This design was run with modified .lib files in place of the original ASAP7 PDK's. Gate delays, capacitances and power were changed (see the excerpt below), so these are not the results of the original ASAP7. The PDK's .lef, .gds and wire RC files are unchanged.

===== config.mk =====
export PLATFORM = asap7
export DESIGN_NAME = snn_neuron_sequencer
export DESIGN_NICKNAME = d
export VERILOG_FILES = /design/src/rtl/snn_neuron_sequencer.sv
export SDC_FILE = /design/constraint.sdc
export NUM_CORES = 1
export LEC_CHECK = 0
export BUFFER_PORTS_ARGS = -buffer_cell BUFx2_ASAP7_75t_R
export CAP_MARGIN = 20
export CORE_UTILIZATION = 45
export CORNER = WC
export CTS_BUF_LIST = BUFx2_ASAP7_75t_R BUFx4_ASAP7_75t_R BUFx8_ASAP7_75t_R
export CTS_CLUSTER_DIAMETER = 40
export DETAILED_ROUTE_END_ITERATION = 10
export GPL_ROUTABILITY_DRIVEN = 0
export HOLD_SLACK_MARGIN = 12.0
export PLACE_DENSITY_LB_ADDON = 0.08
export RECOVER_POWER = 100
export SETUP_SLACK_MARGIN = 10.0
export SLEW_MARGIN = 5
export SYNTH_ARGS = -nofsm -noshare
export SYNTH_HDL_FRONTEND = slang
export SYNTH_SLANG_ARGS = --single-unit
export WC_NLDM_LIB_FILES = /design/modified/asap7sc7p5t_AO_RVT_SS_nldm_211120.lib /design/modified/asap7sc7p5t_INVBUF_RVT_SS_nldm_220122.lib /design/modified/asap7sc7p5t_OA_RVT_SS_nldm_211120.lib /design/modified/asap7sc7p5t_SIMPLE_RVT_SS_nldm_211120.lib /design/modified/asap7sc7p5t_SEQ_RVT_SS_nldm_220123.lib

===== constraint.sdc =====
# times in ps, capacitances in fF
create_clock -name clk -period 2520 [get_ports clk]
set_input_delay 504 -clock clk [delete_from_list [all_inputs] [get_ports clk]]
set_output_delay 504 -clock clk [all_outputs]
set_load 0.5 [all_outputs]

===== src/rtl/snn_neuron_sequencer.sv =====
// Sequencer for one delay-augmented LIF neuron: byte-wise parameter shadow with
// safe-point commit, plus a timestep runner driving enable and delay_clk.
module snn_neuron_sequencer #(
    parameter int M     = 2,
    parameter int Nbits = 4
) (
    input  logic                 clk,
    input  logic                 reset,
    input  logic [7:0]           cfg_data,
    input  logic                 cfg_valid,
    output logic                 cfg_ready,
    input  logic                 start,
    input  logic [7:0]           num_steps,
    input  logic [3:0]           step_len,
    output logic [M*Nbits-1:0]   weights,
    output logic [Nbits-1:0]     threshold,
    output logic [Nbits-1:0]     decay,
    output logic [Nbits-1:0]     refractory_period,
    output logic [3*M-1:0]       delay_values,
    output logic [M-1:0]         delays,
    output logic                 enable,
    output logic                 delay_clk,
    output logic                 busy,
    output logic                 done,
    output logic                 cfg_pending
);

    // state | meaning
    // IDLE  | waiting for start; config commits as soon as the shadow fills
    // RUN   | neuron enabled, one delay_clk per timestep; commits only on delay_clk
    // DONE  | one-cycle done pulse, then back to IDLE

    localparam int CFG_BITS = M*Nbits + 3*Nbits + 3*M + M;
    localparam int NBYTES   = (CFG_BITS + 7) / 8;
    localparam int BCW      = (NBYTES > 1) ? $clog2(NBYTES) : 1;
    localparam int T_LSB    = M*Nbits;
    localparam int D_LSB    = T_LSB + Nbits;
    localparam int R_LSB    = D_LSB + Nbits;
    localparam int DV_LSB   = R_LSB + Nbits;
    localparam int DE_LSB   = DV_LSB + 3*M;

    typedef enum logic [1:0] {IDLE, RUN, DONE} state_t;

    state_t              state;
    logic [BCW-1:0]      byte_cnt;
    logic [CFG_BITS-1:0] shadow;
    logic [7:0]          num_steps_q;
    logic [3:0]          step_len_q;
    logic [3:0]          step_cnt;
    logic [7:0]          steps_done;

    logic [BCW+2:0]      byte_shift;
    logic [CFG_BITS-1:0] byte_bits;
    logic [CFG_BITS-1:0] byte_mask;

    // Bits of the last byte that land above CFG_BITS are shifted out and lost.
    assign byte_shift = {byte_cnt, 3'b000};
    assign byte_bits  = CFG_BITS'(cfg_data) << byte_shift;
    assign byte_mask  = CFG_BITS'(8'hFF) << byte_shift;

    always_ff @(posedge clk or posedge reset) begin
        if (reset) begin
            state             <= IDLE;
            byte_cnt          <= '0;
            shadow            <= '0;
            cfg_pending       <= 1'b0;
            cfg_ready         <= 1'b1;
            weights           <= '0;
            threshold         <= '0;
            decay             <= '0;
            refractory_period <= '0;
            delay_values      <= '0;
            delays            <= '0;
            enable            <= 1'b0;
            delay_clk         <= 1'b0;
            busy              <= 1'b0;
            done              <= 1'b0;
            num_steps_q       <= '0;
            step_len_q        <= '0;
            step_cnt          <= '0;
            steps_done        <= '0;
        end else begin
            if (cfg_valid && cfg_ready) begin
                shadow <= (shadow & ~byte_mask) | byte_bits;
                if (byte_cnt == BCW'(NBYTES - 1)) begin
                    byte_cnt    <= '0;
                    cfg_pending <= 1'b1;
                    cfg_ready   <= 1'b0;
                end else begin
                    byte_cnt <= byte_cnt + BCW'(1);
                end
            end

            // cfg_ready is low whenever cfg_pending is high, so no byte lands here.
            if (cfg_pending && (state != RUN || delay_clk)) begin
                weights           <= shadow[0 +: M*Nbits];
                threshold         <= shadow[T_LSB +: Nbits];
                decay             <= shadow[D_LSB +: Nbits];
                refractory_period <= shadow[R_LSB +: Nbits];
                delay_values      <= shadow[DV_LSB +: 3*M];
                delays            <= shadow[DE_LSB +: M];
                cfg_pending       <= 1'b0;
                cfg_ready         <= 1'b1;
            end

            case (state)
                IDLE: begin
                    if (start) begin
                        num_steps_q <= num_steps;
                        step_len_q  <= step_len;
                        step_cnt    <= '0;
                        steps_done  <= '0;
                        if (num_steps != 8'd0) begin
                            state     <= RUN;
                            enable    <= 1'b1;
                            busy      <= 1'b1;
                            delay_clk <= (step_len == 4'd0);
                        end else begin
                            state <= DONE;
                            done  <= 1'b1;
                        end
                    end
                end
                RUN: begin
                    if (delay_clk) begin
                        if (steps_done == num_steps_q - 8'd1) begin
                            state     <= DONE;
                            enable    <= 1'b0;
                            busy      <= 1'b0;
                            delay_clk <= 1'b0;
                            done      <= 1'b1;
                        end else begin
                            steps_done <= steps_done + 8'd1;
                            step_cnt   <= '0;
                            delay_clk  <= (step_len_q == 4'd0);
                        end
                    end else begin
                        step_cnt  <= step_cnt + 4'd1;
                        delay_clk <= (step_cnt + 4'd1 == step_len_q);
                    end
                end
                DONE: begin
                    done  <= 1'b0;
                    state <= IDLE;
                end
                default: state <= IDLE;
            endcase
        end
    end

endmodule


===== asap7_excerpts/config.mk =====
# Excerpt of asap7/config.mk
# The design's config.mk overrides what is set with ?=.
export DONT_USE_CELLS          = *x1p*_ASAP7* *xp*_ASAP7*
export DONT_USE_CELLS          += SDF* ICG*
export IO_PLACER_H             ?= M4
export IO_PLACER_V             ?= M5
export PLACE_DENSITY ?= 0.60
export MIN_ROUTING_LAYER       ?= M2
export MIN_CLK_ROUTING_LAYER   ?= M4
export MAX_ROUTING_LAYER       ?= M7

===== asap7_excerpts/tech.lef =====
# Excerpt of asap7/lef/asap7_tech_1x_201209.lef
LAYER M2
  TYPE ROUTING ;
  DIRECTION HORIZONTAL ;
  WIDTH 0.018 ;
  PITCH 0.045 0.036 ;
END M2
LAYER M3
  TYPE ROUTING ;
  DIRECTION VERTICAL ;
  PITCH 0.036 ;
  WIDTH 0.018 ;
END M3
LAYER M4
  TYPE ROUTING ;
  DIRECTION HORIZONTAL ;
  PITCH 0.048 ;
  WIDTH 0.024 ;
END M4
LAYER M5
  TYPE ROUTING ;
  DIRECTION VERTICAL ;
  PITCH 0.048 ;
  WIDTH 0.024 ;
END M5
LAYER M6
  TYPE ROUTING ;
  DIRECTION HORIZONTAL ;
  PITCH 0.064 ;
  WIDTH 0.032 ;
END M6
LAYER M7
  TYPE ROUTING ;
  DIRECTION VERTICAL ;
  PITCH 0.064 ;
  WIDTH 0.032 ;
  TYPE ROUTING ;
  DIRECTION VERTICAL ;
END M7
# Excerpt of asap7/lef/asap7sc7p5t_28_R_1x_220121a.lef
SITE asap7sc7p5t
  CLASS CORE ;
  SIZE 0.054 BY 0.270 ;
END asap7sc7p5t

===== asap7_excerpts/setRC.tcl =====
# Excerpt of asap7/setRC.tcl
# kohm/um and fF/um, for estimates until the routed wires are extracted.
set_layer_rc -layer M2 -resistance 4.62311E-02 -capacitance 1.84542E-01
set_layer_rc -layer M3 -resistance 3.63251E-02 -capacitance 1.53955E-01
set_layer_rc -layer M4 -resistance 2.03083E-02 -capacitance 1.89434E-01
set_layer_rc -layer M5 -resistance 1.93005E-02 -capacitance 1.71593E-01
set_layer_rc -layer M6 -resistance 1.18619E-02 -capacitance 1.76146E-01
set_layer_rc -layer M7 -resistance 1.25311E-02 -capacitance 1.47030E-01
set_wire_rc -signal -resistance 3.23151E-02 -capacitance 1.73323E-01
set_wire_rc -clock -resistance 5.13971E-02 -capacitance 1.44549E-01

===== asap7_excerpts/modified/cells.lib =====
/* modified .lib (not the original values) */
/* Excerpt of the modified library that the flow read. Cells: for some kinds of gate, the type with
   the most total area after synthesis (run 1). Some cells of the worst setup path after synthesis
   (run 1) are included. Some of that path's arcs have their delay table, with only the index points
   near the path's slews and loads. Of an arc's conditions, only those that set its delay on the
   path are kept. Further tables are examples, with their first few index points only. All files
   have the units and conditions of the first. Everything else is left out. */
/* /design/modified/asap7sc7p5t_AO_RVT_SS_nldm_211120.lib (modified) */
library (asap7sc7p5t_AO_RVT_SS_nldm_211120) {
  delay_model : table_lookup;
  capacitive_load_unit (1,ff);
  leakage_power_unit : "1pW";
  time_unit : "1ps";
  voltage_unit : "1V";
  nom_voltage : 0.63;
  lu_table_template (delay_template_7x7_x1) {
    variable_1 : input_net_transition;
    variable_2 : total_output_net_capacitance;
  }
  cell (AO21x1_ASAP7_75t_R) {
    area : 0.08748;
    leakage_power () {
      value : 1451.97;
    }
    pin (Y) {
      direction : output;
      function : "(A1 * A2) + (B)";
      max_capacitance : 46.08;
      timing () {
        related_pin : "A2";
        timing_sense : positive_unate;
        timing_type : combinational;
        cell_fall (delay_template_7x7_x1) {
          index_1 ("20, 40, 80, 160");
          index_2 ("0.72, 1.44");
          values ( \
            "55.5924, 63.3697", \
            "65.3687, 73.0431", \
            "78.7054, 86.9987", \
            "97.0027, 105.761" \
          );
        }
      }
      timing () {
        related_pin : "B";
        timing_sense : positive_unate;
        timing_type : combinational;
        when : "(!A1 * A2)";
        cell_rise (delay_template_7x7_x1) {
          index_1 ("20, 40, 80, 160");
          index_2 ("0.72, 1.44, 2.88");
          values ( \
            "42.5061, 50.8756, 66.9615", \
            "52.1506, 60.6388, 76.7431", \
            "65.6491, 74.2577, 90.4393", \
            "84.1551, 93.0993, 109.385" \
          );
        }
      }
    }
    pin (A1) {
      direction : input;
      capacitance : 0.483636;
    }
    pin (A2) {
      direction : input;
      capacitance : 0.496557;
    }
    pin (B) {
      direction : input;
      capacitance : 0.497393;
    }
  }
}
/* /design/modified/asap7sc7p5t_INVBUF_RVT_SS_nldm_220122.lib (modified) */
library (asap7sc7p5t_INVBUF_RVT_SS_nldm_211120) {
  lu_table_template (delay_template_7x7_x1) {
    variable_1 : input_net_transition;
    variable_2 : total_output_net_capacitance;
  }
  cell (BUFx2_ASAP7_75t_R) {
    area : 0.0729;
    leakage_power () {
      value : 1621.87;
    }
    pin (Y) {
      direction : output;
      function : "A";
      max_capacitance : 92.16;
      timing () {
        related_pin : "A";
        timing_sense : positive_unate;
        timing_type : combinational;
        cell_rise (delay_template_7x7_x1) {
          index_1 ("5, 10, 20");
          index_2 ("1.44, 2.88, 5.76");
          values ( \
            "35.6344, 43.369, 57.4735", \
            "38.4041, 46.1734, 60.1327", \
            "43.6496, 51.3488, 65.4663" \
          );
        }
      }
    }
    pin (A) {
      direction : input;
      capacitance : 0.663515;
    }
  }
  cell (INVx1_ASAP7_75t_R) {
    area : 0.04374;
    leakage_power () {
      value : 721.301;
    }
    pin (Y) {
      direction : output;
      function : "!A";
      max_capacitance : 46.08;
      timing () {
        related_pin : "A";
        timing_sense : negative_unate;
        timing_type : combinational;
        cell_rise (delay_template_7x7_x1) {
          index_1 ("5, 10, 20");
          index_2 ("0.72, 1.44, 2.88");
          values ( \
            "17.09, 25.1521, 41.0714", \
            "20.1335, 28.2512, 44.1887", \
            "26.1612, 34.4495, 50.4228" \
          );
        }
      }
    }
    pin (A) {
      direction : input;
      capacitance : 0.735033;
    }
  }
}
/* /design/modified/asap7sc7p5t_OA_RVT_SS_nldm_211120.lib (modified) */
library (asap7sc7p5t_OA_RVT_SS_nldm_211120) {
  lu_table_template (delay_template_7x7_x1) {
    variable_1 : input_net_transition;
    variable_2 : total_output_net_capacitance;
  }
  power_lut_template (power_template_7x7_x1) {
    variable_1 : input_transition_time;
    variable_2 : total_output_net_capacitance;
  }
  cell (OA21x2_ASAP7_75t_R) {
    area : 0.10206;
    leakage_power () {
      value : 3419.08;
    }
    pin (Y) {
      direction : output;
      function : "(A1 * B) + (A2 * B)";
      max_capacitance : 92.16;
      timing () {
        related_pin : "A1";
        timing_sense : positive_unate;
        timing_type : combinational;
        cell_rise (delay_template_7x7_x1) {
          index_1 ("5, 10, 20");
          index_2 ("1.44, 2.88, 5.76");
          values ( \
            "32.0091, 38.1595, 48.8942", \
            "33.6321, 39.7909, 50.5291", \
            "37.2915, 43.421, 54.1674" \
          );
        }
      }
      internal_power () {
        related_pin : "B";
        when : "(!A1 * A2)";
        rise_power (power_template_7x7_x1) {
          index_1 ("5, 10");
          index_2 ("1.44, 2.88");
          values ( \
            "0.188586, 0.19687", \
            "0.185947, 0.19394" \
          );
        }
      }
    }
    pin (A1) {
      direction : input;
      capacitance : 0.702817;
    }
    pin (A2) {
      direction : input;
      capacitance : 0.743806;
    }
    pin (B) {
      direction : input;
      capacitance : 0.728303;
    }
  }
}
/* /design/modified/asap7sc7p5t_SIMPLE_RVT_SS_nldm_211120.lib (modified) */
library (asap7sc7p5t_SIMPLE_RVT_SS_nldm_211120) {
  lu_table_template (delay_template_7x7_x1) {
    variable_1 : input_net_transition;
    variable_2 : total_output_net_capacitance;
  }
  power_lut_template (power_template_7x7_x1) {
    variable_1 : input_transition_time;
    variable_2 : total_output_net_capacitance;
  }
  cell (AND2x2_ASAP7_75t_R) {
    area : 0.08748;
    pin (Y) {
      direction : output;
      function : "(A * B)";
      max_capacitance : 92.16;
      timing () {
        related_pin : "B";
        timing_sense : positive_unate;
        timing_type : combinational;
        cell_fall (delay_template_7x7_x1) {
          index_1 ("20, 40, 80");
          index_2 ("1.44, 2.88, 5.76");
          values ( \
            "36.0682, 41.0981, 49.6348", \
            "43.7735, 48.7112, 57.1512", \
            "55.6948, 61.086, 69.8705" \
          );
        }
      }
    }
    pin (A) {
      direction : input;
      capacitance : 0.608595;
    }
    pin (B) {
      direction : input;
      capacitance : 0.666928;
    }
  }
  cell (AND3x1_ASAP7_75t_R) {
    area : 0.08748;
    leakage_power () {
      value : 2035.53;
    }
    pin (Y) {
      direction : output;
      function : "(A * B * C)";
      max_capacitance : 46.08;
    }
    pin (A) {
      direction : input;
      capacitance : 0.746188;
    }
    pin (B) {
      direction : input;
      capacitance : 0.695141;
    }
    pin (C) {
      direction : input;
      capacitance : 0.694066;
    }
  }
  cell (NAND2x1_ASAP7_75t_R) {
    area : 0.08748;
    leakage_power () {
      value : 928.109;
    }
    pin (Y) {
      direction : output;
      function : "(!A) + (!B)";
      max_capacitance : 46.08;
      timing () {
        related_pin : "A";
        timing_sense : negative_unate;
        timing_type : combinational;
        cell_rise (delay_template_7x7_x1) {
          index_1 ("5, 10, 20");
          index_2 ("0.72, 1.44, 2.88");
          values ( \
            "14.1904, 18.69, 27.4996", \
            "15.7491, 20.2874, 29.1335", \
            "19.1029, 23.6136, 32.46" \
          );
        }
      }
      internal_power () {
        related_pin : "B";
        rise_power (power_template_7x7_x1) {
          index_1 ("5, 10, 20");
          index_2 ("0.72, 1.44");
          values ( \
            "0.136254, 0.140516", \
            "0.130658, 0.135994", \
            "0.126313, 0.129191" \
          );
        }
      }
    }
    pin (A) {
      direction : input;
      capacitance : 0.952646;
    }
    pin (B) {
      direction : input;
      capacitance : 0.952177;
    }
  }
  cell (NOR2x1_ASAP7_75t_R) {
    area : 0.08748;
    leakage_power () {
      value : 1474.26;
    }
    pin (Y) {
      direction : output;
      function : "(!A * !B)";
      max_capacitance : 46.08;
      timing () {
        related_pin : "A";
        timing_sense : negative_unate;
        timing_type : combinational;
        cell_rise (delay_template_7x7_x1) {
          index_1 ("5, 10");
          index_2 ("0.72, 1.44");
          values ( \
            "15.4786, 20.6402", \
            "17.2902, 22.4902" \
          );
        }
      }
    }
    pin (A) {
      direction : input;
      capacitance : 1.30688;
    }
    pin (B) {
      direction : input;
      capacitance : 1.32836;
    }
  }
  cell (OR3x1_ASAP7_75t_R) {
    area : 0.08748;
    leakage_power () {
      value : 2079.01;
    }
    pin (Y) {
      direction : output;
      function : "(A) + (B) + (C)";
      max_capacitance : 46.08;
    }
    pin (A) {
      direction : input;
      capacitance : 0.757867;
    }
    pin (B) {
      direction : input;
      capacitance : 0.705046;
    }
    pin (C) {
      direction : input;
      capacitance : 0.705765;
    }
  }
  cell (OR4x1_ASAP7_75t_R) {
    area : 0.10206;
    pin (Y) {
      direction : output;
      function : "(A) + (B) + (C) + (D)";
      max_capacitance : 46.08;
      timing () {
        related_pin : "D";
        timing_sense : positive_unate;
        timing_type : combinational;
        cell_fall (delay_template_7x7_x1) {
          index_1 ("5, 10");
          index_2 ("0.72, 1.44");
          values ( \
            "67.6897, 75.1822", \
            "68.913, 76.4216" \
          );
        }
      }
    }
    pin (A) {
      direction : input;
      capacitance : 0.764503;
    }
    pin (B) {
      direction : input;
      capacitance : 0.703634;
    }
    pin (C) {
      direction : input;
      capacitance : 0.698077;
    }
    pin (D) {
      direction : input;
      capacitance : 0.724425;
    }
  }
  cell (TIEHIx1_ASAP7_75t_R) {
    area : 0.04374;
    leakage_power () {
      value : 1.27523;
    }
    pin (H) {
      direction : output;
      function : "1";
    }
  }
  cell (XNOR2x2_ASAP7_75t_R) {
    area : 0.16038;
    leakage_power () {
      value : 3247.16;
    }
    pin (Y) {
      direction : output;
      function : "(A * B) + (!A * !B)";
      max_capacitance : 92.16;
      timing () {
        related_pin : "A";
        timing_sense : positive_unate;
        timing_type : combinational;
        when : "B";
        cell_rise (delay_template_7x7_x1) {
          index_1 ("5, 10, 20");
          index_2 ("1.44, 2.88");
          values ( \
            "50.2724, 59.5502", \
            "52.3587, 61.6398", \
            "56.4708, 65.7348" \
          );
        }
      }
    }
    pin (A) {
      direction : input;
      capacitance : 1.01045;
    }
    pin (B) {
      direction : input;
      capacitance : 0.961846;
    }
  }
}
/* /design/modified/asap7sc7p5t_SEQ_RVT_SS_nldm_220123.lib (modified) */
library (asap7sc7p5t_SEQ_RVT_SS_nldm_220123) {
  lu_table_template (delay_template_7x7) {
    variable_1 : input_net_transition;
    variable_2 : total_output_net_capacitance;
  }
  power_lut_template (passive_power_template_7x1) {
    variable_1 : input_transition_time;
  }
  cell (DFFASRHQNx1_ASAP7_75t_R) {
    area : 0.37908;
    leakage_power () {
      value : 3563.91;
    }
    pin (QN) {
      direction : output;
      function : "IQN";
      max_capacitance : 46.08;
      timing () {
        related_pin : "CLK";
        timing_sense : non_unate;
        timing_type : rising_edge;
        cell_rise (delay_template_7x7) {
          index_1 ("5, 10, 20");
          index_2 ("0.72, 1.44, 2.88");
          values ( \
            "114.625, 126.984, 147.477", \
            "117.425, 129.806, 150.293", \
            "123.077, 135.47, 155.96" \
          );
        }
      }
    }
    pin (CLK) {
      direction : input;
      capacitance : 0.577196;
      internal_power () {
        when : "(!D * !RESETN * !SETN * !QN)";
        rise_power (passive_power_template_7x1) {
          index_1 ("5, 10");
          values ( \
            "0.191041, 0.189626" \
          );
        }
      }
    }
    pin (D) {
      direction : input;
      capacitance : 0.701989;
    }
    pin (RESETN) {
      direction : input;
      capacitance : 0.936353;
    }
    pin (SETN) {
      direction : input;
      capacitance : 1.36513;
    }
    ff (IQN,IQNN) {
      clear : "!SETN";
      clocked_on : "CLK";
      next_state : "!D";
      preset : "!RESETN";
    }
  }
}

Results with the modified .lib:
---- The excerpt's cells in the synthesized netlist (run 1) ----
cells by type
  cell type         count  total area (um2)
  DFFASRHQNx1       89     33.738
  OA21x2            75     7.654
  NAND2x1           78     6.823
  INVx1             49     2.143
  XNOR2x2           8      1.283
  BUFx2             17     1.239
  AND3x1            12     1.050
  AO21x1            12     1.050
  NOR2x1            12     1.050
  AND2x2            9      0.787
  OR3x1             8      0.700
  OR4x1             1      0.102
  TIEHIx1           1      0.044
  other types (18)  51     6.474
  all cells         422    64.137

---- Cell delays on the worst setup path before layout (run 1) ----
Ideal clock, no wire load.
launch
  path kind ............................... input to register
  input arrival ........................... 504.0 ps
arc by arc
  cell type  arc      transitions   slew at the input (ps)  fanout  load capacitance (fF)  cell delay (ps)  arrival at the output (ps)
  OR4x1      D -> Y   fall -> fall  0.0                     1       0.65                   65.7             569.7
  OR5x1      E -> Y   fall -> fall  25.8                    4       2.22                   104.4            674.2
  AO21x1     A2 -> Y  fall -> fall  50.2                    1       0.67                   68.2             742.4
  AND2x2     B -> Y   fall -> fall  29.9                    3       2.49                   43.5             785.9
  AOI21x1    A2 -> Y  fall -> rise  26.9                    1       0.49                   31.6             817.6
  AO21x1     B -> Y   rise -> rise  56.7                    1       0.70                   57.6             875.1
at the end point
  arrival ................................. 875.1 ps
  required time ........................... 2460.5 ps
  setup slack ............................. 1585.4 ps

Results with the modified .lib:
==> results of run 1 <==
[cell usage after synthesis]
| master | number |
|---|---|
| AND2x2 | 9 |
| AND2x4 | 1 |
| AND3x1 | 12 |
| AND4x1 | 1 |
| AND5x1 | 2 |
| AO21x1 | 12 |
| AO21x2 | 9 |
| AO221x1 | 2 |
| AO32x1 | 1 |
| AOI21x1 | 7 |
| BUFx12f | 1 |
| BUFx2 | 17 |
| BUFx6f | 1 |
| DFFASRHQNx1 | 89 |
| INVx1 | 49 |
| INVx2 | 1 |
| NAND2x1 | 78 |
| NAND3x1 | 2 |
| NOR2x1 | 12 |
| NOR3x1 | 2 |
| OA21x2 | 75 |
| OA22x2 | 2 |
| OAI21x1 | 3 |
| OR2x2 | 4 |
| OR3x1 | 8 |
| OR4x1 | 1 |
| OR4x2 | 1 |
| OR5x1 | 3 |
| TIEHIx1 | 1 |
| XNOR2x2 | 8 |
| XOR2x2 | 8 |
[power by group through the flow]
stage / clock [mW] / combinational, mW / sequential [mW]
after global routing: 0.0240 / 0.0848 / 0.0649
after floorplan: 0 / 0.0727 / 0.0632
after CTS: 0.0230 / 0.0814 / 0.0636
after detailed placement: 0 / 0.0810 / 0.0645
final: 0.0226 / 0.0809 / 0.0636
after global placement: 0 / 0.0805 / 0.0644
[routing by layer]
metal  track usage, %  vias to the layer above
M7                  0                        -
M6                  0                        0
M5               3.10                        0
M4               2.07                       46
M3               12.4                      181
M2               17.6                     2273
M1                  -                     1554
[area by class of cell]
| class | instances | area (µm²) | share of cell area (%) |
|---|---|---|---|
| tie | 89 | 3.89 | 5.20 |
| tap | 86 | 2.51 | 3.35 |
| clock buffer | 12 | 1.34 | 1.79 |
| multi-input combinational | 263 | 26.4 | 35.3 |
| clock inverter | 4 | 0.321 | 0.429 |
| timing repair buffer | 60 | 4.37 | 5.85 |
| inverter | 50 | 2.20 | 2.94 |
| sequential | 89 | 33.7 | 45.1 |
[flip-flops by register name, summed over array words and instances (netlist names), 2 cells and up]
name	cells
step_cnt	4
steps_done	8
delay_values	6
threshold	4
refractory_period	4
decay	4
weights	8
step_len_q	4
state	2
num_steps_q	8
shadow	28
byte_cnt	2
delays	2
[worst max-delay path: stages]
cell and delay [ps]:
BUFx2 35, INVx1 148, BUFx2 502
[cell families (layout without fill, tap and decap cells)]
logic type,count (synthesis),after routing
AOI/OAI and AO/OA,111,111
xor gates and xnor gates,16,16
buffers and inverters,69,126
DFF,89,89
other,1,89
and+or+nand+nor,136,136
[worst max-delay path by stage]
stage,cells past startpoint,endpoint,start
2_1_floorplan,1,cfg_ready,reset
3_3_place_gp,7,busy,num_steps[7]
3_5_place_dp,7,busy,num_steps[7]
4_1_cts,2,delay_clk,delay_clk
5_1_grt,3,cfg_ready,reset
6_report,3,cfg_ready,reset
==> results.md, run 1 <==
| Parameter | Reported | Unit |
| --- | --- | --- |
| Largest net degree at the start of global routing | 79 | - |
| Global routing usage summed across all routing layers | 7.08 | % |
| Data arrival time of the critical path | 1229 | ps |
| Hold Path Cell Cnt | 2 | - |
| Worst Path Max Fanout | 78 | - |
| Yosys Warn Count | 1 | - |
| Area fraction of the dominant cell type after synthesis | 52.6 | % |
| CTS H-tree lvls | 3 | - |
| Number of standard cells after synthesis | 422 | - |
| Sum Neg Setup Slack | 0 | ps |
| Unrepaired setup endpoints after global routing | no | - |
| Worst VDD drop | 0.764 | mV |
| Worst slack on hold paths | 130 | ps |
| Wire length of the first global-routing pass | 1800 | µm |
| Die Ht | 13.9 | µm |
| Number of buffers added by the clock tree synthesis step | 9 | - |
| Synthesized-area fraction occupied by xor and xnor cells | 4.00 | % |
| Endpoint of the worst hold-timing path | weights[4] | - |
| Reg-to-Reg End | cfg_ready | - |
| Sequential fraction of design power | 38.1 | % |
| M2 routed wirelength after detailed routing | 460 | µm |
| Post-CTS setup buffer count | 0 | - |
| Path class of the lowest-slack min-delay path | reg2reg | - |
| Pre-CTS setup slack | 1521 | ps |
| Highest-count cells in the layout ignoring fill and taps | 89 x DFFASRHQNx1, 89 x TIEHIx1, 78 x NAND2x1 | - |
| Post-route standard cell area excluding fillers | 74.8 | µm² |
| Post-DR vias/cell | 6.21 | - |
| Transition time at the pin with the least slew margin | 986 | ps |
| CTS tree | done | - |
| Antenna violation net count after detailed routing | 0 | - |
| Ratio of total power to cell area | 2230 | nW/µm² |
| Seq/Total Area, Yosys | 52.6 | % |
| Filler Cell Count | 774 | - |
| Aggregate global routing overflow | 0 | - |
| Top Ports | 58 | - |
| Violations in the final reports | slew limit | - |
| Launching element type of the critical path | primary input | - |
| Total instance count after detailed placement | 637 | - |
| Vias post-DR | 4054 | - |
| Combinational share of power | 48.4 | % |
| Remaining max-slew budget at the tightest pin | -208 | % |
| Number of maximum-capacitance violations | 0 | - |
| Mean Syn Cell Area | 0.152 | µm² |
| Clock Path Buffers | 2 | - |
| Switching power | 59.3 | µW |
| Critical hold path startpoint | shadow[4] | - |
| Final hold violations | 0 | - |
| Leak Pwr | 691 | nW |
| Number of inserted diodes | 0 | - |
| Standard-cell row count | 43 | - |
| Top achievable clock speed | 0.778 | GHz |
| Floorplan die area | 194 | µm² |
| Final Setup Violations | 0 | - |
| Clock slew seen by the registers of the worst setup and hold paths | 72 | ps |
| Most area-consuming cells after synthesis | DFFASRHQNx1 53%, OA21x2 12%, NAND2x1 11%, INVx1 3.3%, XNOR2x2 2.0% | - |
| Post-cts gate resize count | 0 | - |
| Setup ws final | 1235 | ps |
| Topmost layer with routed signal wires | M5 | - |
| Unique cell type count in the Yosys netlist | 31 | - |
| Iteration-0 DRC count of the detailed router | 114 | - |
| Core area | 138 | µm² |
| Skew-Pair Late Insertion Delay | 158 | ps |
| Post-synthesis share of cell area spent on and, or, nand and nor gates | 19.4 | % |
| Vias in the first global route | 3834 | - |
| Outcome | finished with violations | - |
| M4 routed wirelength | 76 | µm |
| Main combinational cell family by area after synthesis | simple AND/OR/NAND/NOR gates | - |
| Power Total | 167 | µW |
| Die Wd | 13.9 | µm |
| Adder-Cell Fraction of Synth Area | 0 | % |
| Total number of clock tree sinks | 89 | - |
| Internal power of the cells | 107 | µW |
| Number of synthesized register bits | 89 | - |
| Final net count | 586 | - |
| End-of-flow core utilization | 54.2 | % |
| M3 Wirelength | 495 | µm |
| Routed wire per std cell | 1.65 | µm |
| Final clock period utilization by the worst path | 51.0 | % |
| Initial Util | 46.5 | % |
| Area growth from synthesis to layout | 16.6 | % |
| Setup slack, reg-to-reg | 1553 | ps |
| CTS Hold Buffers Added | 0 | - |
| Minimum clock period after layout | 1285 | ps |
| Startpoint of the lowest-slack register-to-register path | state[0] | - |
| Synthesized cell area | 64.1 | µm² |
| Instance area at placement | 73.4 | µm² |
| Class of the most critical setup path | in2async | - |
| HPWL after detailed placement | 750 | µm |
| Post-synthesis compound-gate area fraction | 17.9 | % |
| R2R depth | 5 | - |
| Clock Power Share | 13.5 | % |
| Count of TritonRoute iterations in the first routing pass | 3 | - |
| DRC viols | 0 | - |
| Switching portion of total power | 35.5 | % |
| Leading area contributor after synthesis | DFFASRHQNx1 | - |
| Post-layout instance count excluding filler cells | 653 | - |
| Share of post-route cells with drive strength above 1 | 34.0 | % |
| Clock root cell | BUFx4 | - |
| Port Buffers | 57 | - |
| Pins over their slew limit | 137 | - |
| Skew final | 12.9 | ps |
| Required @ worst endpoint | 2463 | ps |
| CP Capture Type | asynchronous set/reset pin | - |
| Aggregate routed wire length | 1080 | µm |
(Power assumes the default switching activity.)
==> run 2, diff against run 1 <==
==> constraint.sdc (replaced) <==
# times in ps, capacitances in fF
create_clock -name clk -period 1030 [get_ports clk]
set_input_delay 206 -clock clk [delete_from_list [all_inputs] [get_ports clk]]
set_output_delay 206 -clock clk [all_outputs]
set_load 0.5 [all_outputs]
Results with the modified .lib:
==> run 2 against run 1 <==
  * The flow now finishes without violations
  * First-iteration DRC count fell by 46%
  * Routed wire length rose by 1.9%
  * Worst setup slack got worse by 1000 ps
  * Cell area rose by 0.70%
  * Critical path depth fell by 1
  * Register-to-register slack got worse by 1300 ps
  * Flip-flop and latch count did not move
  * Clock skew rose by 2.0 ps
  * Global-route usage rose by 0.21 points
  * Clock-buffer cell count fell by 3
  * Critical endpoint is now delay_clk
==> results.md, run 2 (synthesis results as in run 1) <==
| Parameter | Reported | Unit | vs previous |
| --- | --- | --- | --- |
| Outcome | completed | - |  |
| Combinational share of power | 48.5 | % | about the same |
| Sequential fraction of design power | 38.2 | % | about the same |
| Minimum clock period after layout | 814 | ps |  |
| Count of TritonRoute iterations in the first routing pass | 4 | - | +1 |
| Clock Path Buffers | 2 | - | unchanged |
| Standard-cell row count | 43 | - | unchanged |
| Aggregate routed wire length | 1100 | µm | +1.9% |
| Clock Power Share | 13.3 | % | -0.2 points |
| Register cell area after layout | 33.7 | µm² | unchanged |
| End-of-flow core utilization | 54.6 | % | +0.38 points |
| Leak Pwr | 696 | nW | +0.73% |
| Worst VDD drop | 1.90 | mV | +150% |
| Largest net degree at the start of global routing | 58 | - | -27% |
| Worst setup path startpoint | delay_clk | - |  |
| Total number of clock tree sinks | 89 | - | unchanged |
| Remaining max-slew budget at the tightest pin | 13.0 | % | +220 points |
| Multi-input gate area in the final layout | 26.4 | µm² | unchanged |
| Data arrival time of the critical path | 608 | ps | -620 ps |
| Transition time at the pin with the least slew margin | 278 | ps | -708 ps |
| Routed wire per std cell | 1.68 | µm | +1.8% |
| Slowest cell on crit path | DFFASRHQNx1 | - |  |
| Top Ports | 58 | - | unchanged |
| Final net count | 587 | - | +0.17% |
| M4 routed wirelength | 76 | µm | unchanged |
| Post-route standard cell area excluding fillers | 75.3 | µm² | +0.70% |
| Number of inserted diodes | 0 | - | unchanged |
| Path class of the lowest-slack min-delay path | in2reg | - |  |
| Required @ worst endpoint | 824 | ps | -1639 ps |
| Top reg by flops | shadow | - |  |
| Final hold violations | 0 | - | unchanged |
| Pins over their slew limit | 0 | - | -100% |
| Port Buffers | 57 | - | unchanged |
| HPWL after detailed placement | 776 | µm | +3.3% |
| Setup slack, reg-to-reg | 245 | ps | -1309 ps |
| Internal power of the cells | 256 | µW | +140% |
| Instance area at placement | 73.5 | µm² | about the same |
| Clock root cell | BUFx4 | - |  |
| DRC viols | 0 | - | unchanged |
| M3 Wirelength | 504 | µm | +1.8% |
| Switching power | 149 | µW | +150% |
| Iteration-0 DRC count of the detailed router | 62 | - | -46% |
| Number of maximum-capacitance violations | 0 | - | unchanged |
| Critical hold path startpoint | num_steps[0] | - |  |
| Reg-to-Reg End | steps_done[6] | - |  |
| Setup ws final | 216 | ps | -1019 ps |
| Skew-Pair Late Insertion Delay | 161 | ps | +4 ps |
| Ratio of total power to cell area | 5380 | nW/µm² | +140% |
| Critical-path cell list | INVx1 -> BUFx2 | - |  |
| Floorplan die area | 194 | µm² | unchanged |
| Clock slew seen by the registers of the worst setup and hold paths | 73 | ps | about the same |
| Final Setup Violations | 0 | - | unchanged |
| Initial Util | 46.5 | % | unchanged |
| Pre-CTS setup slack | 283 | ps | -1237 ps |
| Die Wd | 13.9 | µm | unchanged |
| Share of post-route cells with drive strength above 1 | 34.3 | % | +0.29 points |
| Final clock period utilization by the worst path | 79.0 | % |  |
| Number of flip-flops under the largest register name | 28 | - | unchanged |
| Total instance count after detailed placement | 638 | - | +0.16% |
| Unrepaired setup endpoints after global routing | no | - |  |
| CP Capture Type | primary output | - |  |
| Number of buffers added by the clock tree synthesis step | 9 | - | unchanged |
| Core area | 138 | µm² | unchanged |
| R2R depth | 7 | - | +2 |
| Antenna violation net count after detailed routing | 0 | - | unchanged |
| Delay contributed by the slowest stage of the critical path | 218 | ps | -284 ps |
| Post-cts gate resize count | 0 | - | unchanged |
| Highest-count cells in the layout ignoring fill and taps | 89 x DFFASRHQNx1, 89 x TIEHIx1, 78 x NAND2x1 | - |  |
| Skew final | 14.9 | ps | +1.97 ps |
| Worst Path Max Fanout | 6 | - | -92% |
| Area growth from synthesis to layout | 17.5 | % |  |
| Vias post-DR | 4160 | - | +2.6% |
| Class of the most critical setup path | reg2out | - |  |
| Switching portion of total power | 36.6 | % | +1.1 points |
| Post-CTS setup buffer count | 0 | - | unchanged |
| Die Ht | 13.9 | µm | unchanged |
| CTS H-tree lvls | 3 | - | unchanged |
| Sum Neg Setup Slack | 0 | ps | unchanged |
| Startpoint of the lowest-slack register-to-register path | num_steps_q[3] | - |  |
| End of the critical path | delay_clk | - |  |
| Filler Cell Count | 734 | - | -5.2% |
| Wire length of the first global-routing pass | 1840 | µm | +2.2% |
| Global routing usage summed across all routing layers | 7.29 | % | +0.21 points |
| Vias in the first global route | 3870 | - | +0.94% |
| CTS tree | done | - |  |
| Post-DR vias/cell | 6.36 | - | +2.5% |
| M2 routed wirelength after detailed routing | 470 | µm | +2.2% |
| Post-layout instance count excluding filler cells | 654 | - | +0.15% |
| Top achievable clock speed | 1.23 | GHz |  |
| Launching element type of the critical path | register | - |  |
| CTS Hold Buffers Added | 0 | - | unchanged |
| Aggregate global routing overflow | 0 | - | unchanged |
run 2: changes by cell type in the layout (fill, tap and decap cells not counted):
| cell | delta |
|---|---|
| CKINVDCx5p33 | +2 |
| INVx1 | -1 |
| BUFx6f | +1 |
| INVx4 | -1 |
| INVx2 | +1 |
| INVx6 | +2 |
| BUFx2 | -1 |
| BUFx8 | -2 |
run 2: worst max-delay path, delay by kind of cell (launching register included):
family                 cells  cell delay (ps)
flip-flops                 1              218
buffers and inverters      2              232
run 2: power groups by stage:
stage                     Sequential [mW]  Clock [mW]  Combinational (mW)
after floorplan                     0.154           0               0.177
after global placement              0.157           0               0.196
after detailed placement            0.157           0               0.198
after CTS                           0.155      0.0550               0.199
after global routing                0.158      0.0575               0.206
final                               0.155      0.0538               0.197
run 2: final cells by class:
cell class,instances,area share [%]
tie,89,5.17
sequential,89,44.8
multi-input combinational,263,35.1
tap,86,3.33
timing repair buffer,61,6.00
clock inverter,7,1.39
inverter,50,3.02
clock buffer,9,1.22
run 2: how the worst min path moves through the flow:
stage / endpoint / slack [ps] / cells past startpoint
CTS: num_steps_q[0] / 59 / 2
global route: num_steps_q[4] / 52 / 2
finish: num_steps_q[0] / 65 / 2
detailed placement: delay_values[5] / 146 / 2
floorplan: decay[0] / 144 / 2
global placement: decay[3] / 147 / 2
run 2: metal layers:
layer  up-vias  GRT usage, %  share of wire (%)
M7           -             0                  0
M6           0             0                  0
M5           0          3.23                4.5
M4          51          2.07                6.9
M3         198          13.1                 46
M2        2355          17.8                 43
M1        1556             -                  -
run 2: per-stage QoR:
stage / total power [mW] / hold WS, ps
2_1_floorplan: 0.331 / 144
3_3_place_gp: 0.353 / 147
3_5_place_dp: 0.355 / 146
4_1_cts: 0.409 / 59.0
5_1_grt: 0.422 / 52.0
6_report: 0.406 / 65.0
==> run 3, diff against run 2 <==
==> constraint.sdc (replaced) <==
# times in ps, capacitances in fF
create_clock -name clk -period 731 [get_ports clk]
set_input_delay 146.2 -clock clk [delete_from_list [all_inputs] [get_ports clk]]
set_output_delay 146.2 -clock clk [all_outputs]
set_load 0.5 [all_outputs]
Results with the modified .lib:
==> run 3 against run 2 <==
  * The flow now finishes with violations (slew limit)
  * Critical endpoint is now steps_done[4]
  * Clock skew fell by 2.9 ps
  * Register-to-register slack lost 230 ps
  * Non-clock buffer count grew 40
  * Clock-buffer cell count increased by 3
  * Routed wire length rose by 1.9%
  * Power rose by 45%
  * Critical path type is now reg2reg
  * Critical path depth rose by 5
  * Sequential power up 36%
  * Largest power group unchanged
  * Cell count rose by 6.1%
  * Cell area up 3.5%
==> results.md, run 3 (synthesis results as in run 1) <==
| Parameter | Reported | Unit | vs previous |
| --- | --- | --- | --- |
| Outcome | finished with violations | - |  |
| Violations in the final reports | slew limit | - |  |
| Delay contributed by the slowest stage of the critical path | 182 | ps | -36 ps |
| Most common library cell in the layout ignoring fill and taps | BUFx2 | - |  |
| Worst VDD drop | 2.56 | mV | +35% |
| Top reg by flops | shadow | - |  |
| Hold Path Cell Cnt | 2 | - | unchanged |
| Antenna violation net count after detailed routing | 0 | - | unchanged |
| Ratio of total power to cell area | 7520 | nW/µm² | +40% |
| Kind of cell adding the most delay to the critical path | simple AND/OR/NAND/NOR gates | - |  |
| Final Setup Violations | 0 | - | unchanged |
| Final hold violations | 0 | - | unchanged |
| Busiest metal layer after global routing | M2 | - |  |
| Number of flip-flops under the largest register name | 28 | - | unchanged |
| DRC viols | 0 | - | unchanged |
| Slowest cell on crit path | DFFASRHQNx1 | - |  |
| Largest net degree at the start of global routing | 58 | - | unchanged |
| Top Ports | 58 | - | unchanged |
| Share of post-route cells with drive strength above 1 | 39.3 | % | +5.0 points |
| R2R depth | 7 | - | unchanged |
| Transition time at the pin with the least slew margin | 795 | ps | +516 ps |
| Launching element type of the critical path | register | - |  |
| Startpoint of the lowest-slack register-to-register path | num_steps_q[1] | - |  |
| Pre-CTS setup slack | 11.0 | ps | -272 ps |
| Setup slack, reg-to-reg | 12 | ps | -233 ps |
| Class of the most critical setup path | reg2reg | - |  |
| Endpoint of the worst hold-timing path | shadow[10] | - |  |
| Global routing usage summed across all routing layers | 7.45 | % | +0.16 points |
| End-of-flow core utilization | 56.5 | % | +1.9 points |
| Floorplan die area | 194 | µm² | unchanged |
| Final clock period utilization by the worst path | 98.4 | % |  |
| Initial Util | 46.5 | % | unchanged |
| Reg-to-Reg End | steps_done[4] | - |  |
| Global routing M2 resource utilization | 17.2 | % | -0.61 points |
| Clock slew seen by the registers of the worst setup and hold paths | 70 | ps | -3 ps |
| Die Wd | 13.9 | µm | unchanged |
| Number of inserted diodes | 0 | - | unchanged |
| Number of buffers added by the clock tree synthesis step | 9 | - | unchanged |
| M4 Track Usage GR | 2.17 | % | +0.10 points |
| Vias in the first global route | 4191 | - | +8.3% |
| CP Capture Type | register | - |  |
| Aggregate routed wire length | 1120 | µm | +1.9% |
| Count of TritonRoute iterations in the first routing pass | 2 | - | -2 |
| HPWL after detailed placement | 794 | µm | +2.3% |
| Setup ws final | 11.7 | ps | -204 ps |
| Unrepaired setup endpoints after global routing | yes | - |  |
| Clock root cell | BUFx4 | - |  |
| Standard-cell row count | 43 | - | unchanged |
| Pins over their slew limit | 141 | - | +141 |
| Data arrival time of the critical path | 838 | ps | +230 ps |
| Skew final | 11.9 | ps | -2.94 ps |
| Aggregate global routing overflow | 0 | - | unchanged |
| Core area | 138 | µm² | unchanged |
| Skew-Pair Late Insertion Delay | 157 | ps | -4 ps |
| Critical hold path startpoint | cfg_data[2] | - |  |
| Required @ worst endpoint | 850 | ps | +26 ps |
| CTS tree | done | - |  |
| Final net count | 627 | - | +6.8% |
| Area growth from synthesis to layout | 21.6 | % |  |
| Iteration-0 DRC count of the detailed router | 59 | - | -4.8% |
| Post-DR vias/cell | 6.12 | - | -3.8% |
| Worst Path Max Fanout | 8 | - | +2 |
| Minimum clock period after layout | 719 | ps |  |
| Die Ht | 13.9 | µm | unchanged |
| Top achievable clock speed | 1.39 | GHz |  |
| Worst slack on hold paths | 22.8 | ps | -42.3 ps |
| Total number of clock tree sinks | 89 | - | unchanged |
| Power Total | 586 | µW | +45% |
| Leak Pwr | 736 | nW | +5.7% |
| Buffer and inverter count on the worst path | 0 | - | -2 |
| Highest-count cells in the layout ignoring fill and taps | 101 x BUFx2, 89 x DFFASRHQNx1, 89 x TIEHIx1 | - |  |
| Clock Path Buffers | 2 | - | unchanged |
| Port Buffers | 57 | - | unchanged |
| Routed wire per std cell | 1.62 | µm | -4.0% |
| Remaining max-slew budget at the tightest pin | -148 | % | -160 points |
| Number of maximum-capacitance violations | 0 | - | unchanged |
| Critical-path cell list | AND3x2 -> AND3x1 -> XNOR2x2 -> OR4x2 -> OA21x2 -> AOI21x1 -> AO21x2 | - |  |
| Vias post-DR | 4246 | - | +2.1% |
| Wire length of the first global-routing pass | 1890 | µm | +2.9% |
| M3 Track Usage GR | 14.2 | % | +1.1 points |
| Path class of the lowest-slack min-delay path | in2reg | - |  |
| CTS H-tree lvls | 3 | - | unchanged |
-- run 3: cell count changes in the layout (fill, tap and decap cells not counted), sizes merged --
cell	change
BUF	+43
CKINVDC	-2
INV	-1
-- run 3: per-stage QoR --
stage / instances / area, µm² / setup TNS [ps]
finish: 694 / 78.0 / 0
global route: 694 / 78.0 / -51.8
CTS: 685 / 77.3 / 0
detailed placement: 651 / 74.5 / 0
global placement: 651 / 74.5 / 0
floorplan: 510 / 68.1 / 0
-- run 3: cell type report --
type                    count  area [µm²]
repair buffers            101        7.42
flip-flops and latches     89        33.7
well taps                  86        2.51
clock buffers              12        1.14
inverters                  50        2.23
fillers                   759        60.0
clock inverters             4       0.350
tie cells                  89        3.89
multi-input cells         263        26.7
-- run 3: how the worst max path moves through the flow --
stage | from | end | slack, ps | cells after the start
floorplan | steps_done[7] | steps_done[6] | 0.9 | 8
global placement | num_steps_q[2] | steps_done[3] | 21 | 7
detailed placement | num_steps_q[2] | steps_done[3] | 11 | 7
CTS | num_steps_q[7] | steps_done[3] | 10 | 7
global route | num_steps_q[1] | step_cnt[1] | -10 | 7
finish | num_steps_q[1] | steps_done[4] | 12 | 7
-- run 3: report_power, final --
group,total (mW),internal (mW),switching [mW]
clock,0.0722,0.0252,0.0469
combinational,0.303,0.180,0.123
sequential,0.211,0.170,0.0408
-- run 3: routing by layer --
metal	routed length, µm	part of all wire [%]
M2	462	41
M3	535	48
M4	76	6.8
M5	49	4.4
M6	0	0
M7	0	0
-- run 3: timing repair --
item,CTS,global route
hold endpoints to repair,14,20
gates resized for setup,0,2
setup buffers,6,3
endpoints found under the setup margin,8,10
cloned,0,0
hold buffers,12,6
pin swaps,2,8
-- run 3: worst reg2reg max path: stages (launching register included) --
cell and delay [ps]:
DFFASRHQNx1 182, AND3x2 70, AND3x1 46, XNOR2x2 87, OR4x2 113, OA21x2 80, AOI21x1 47, AO21x2 59
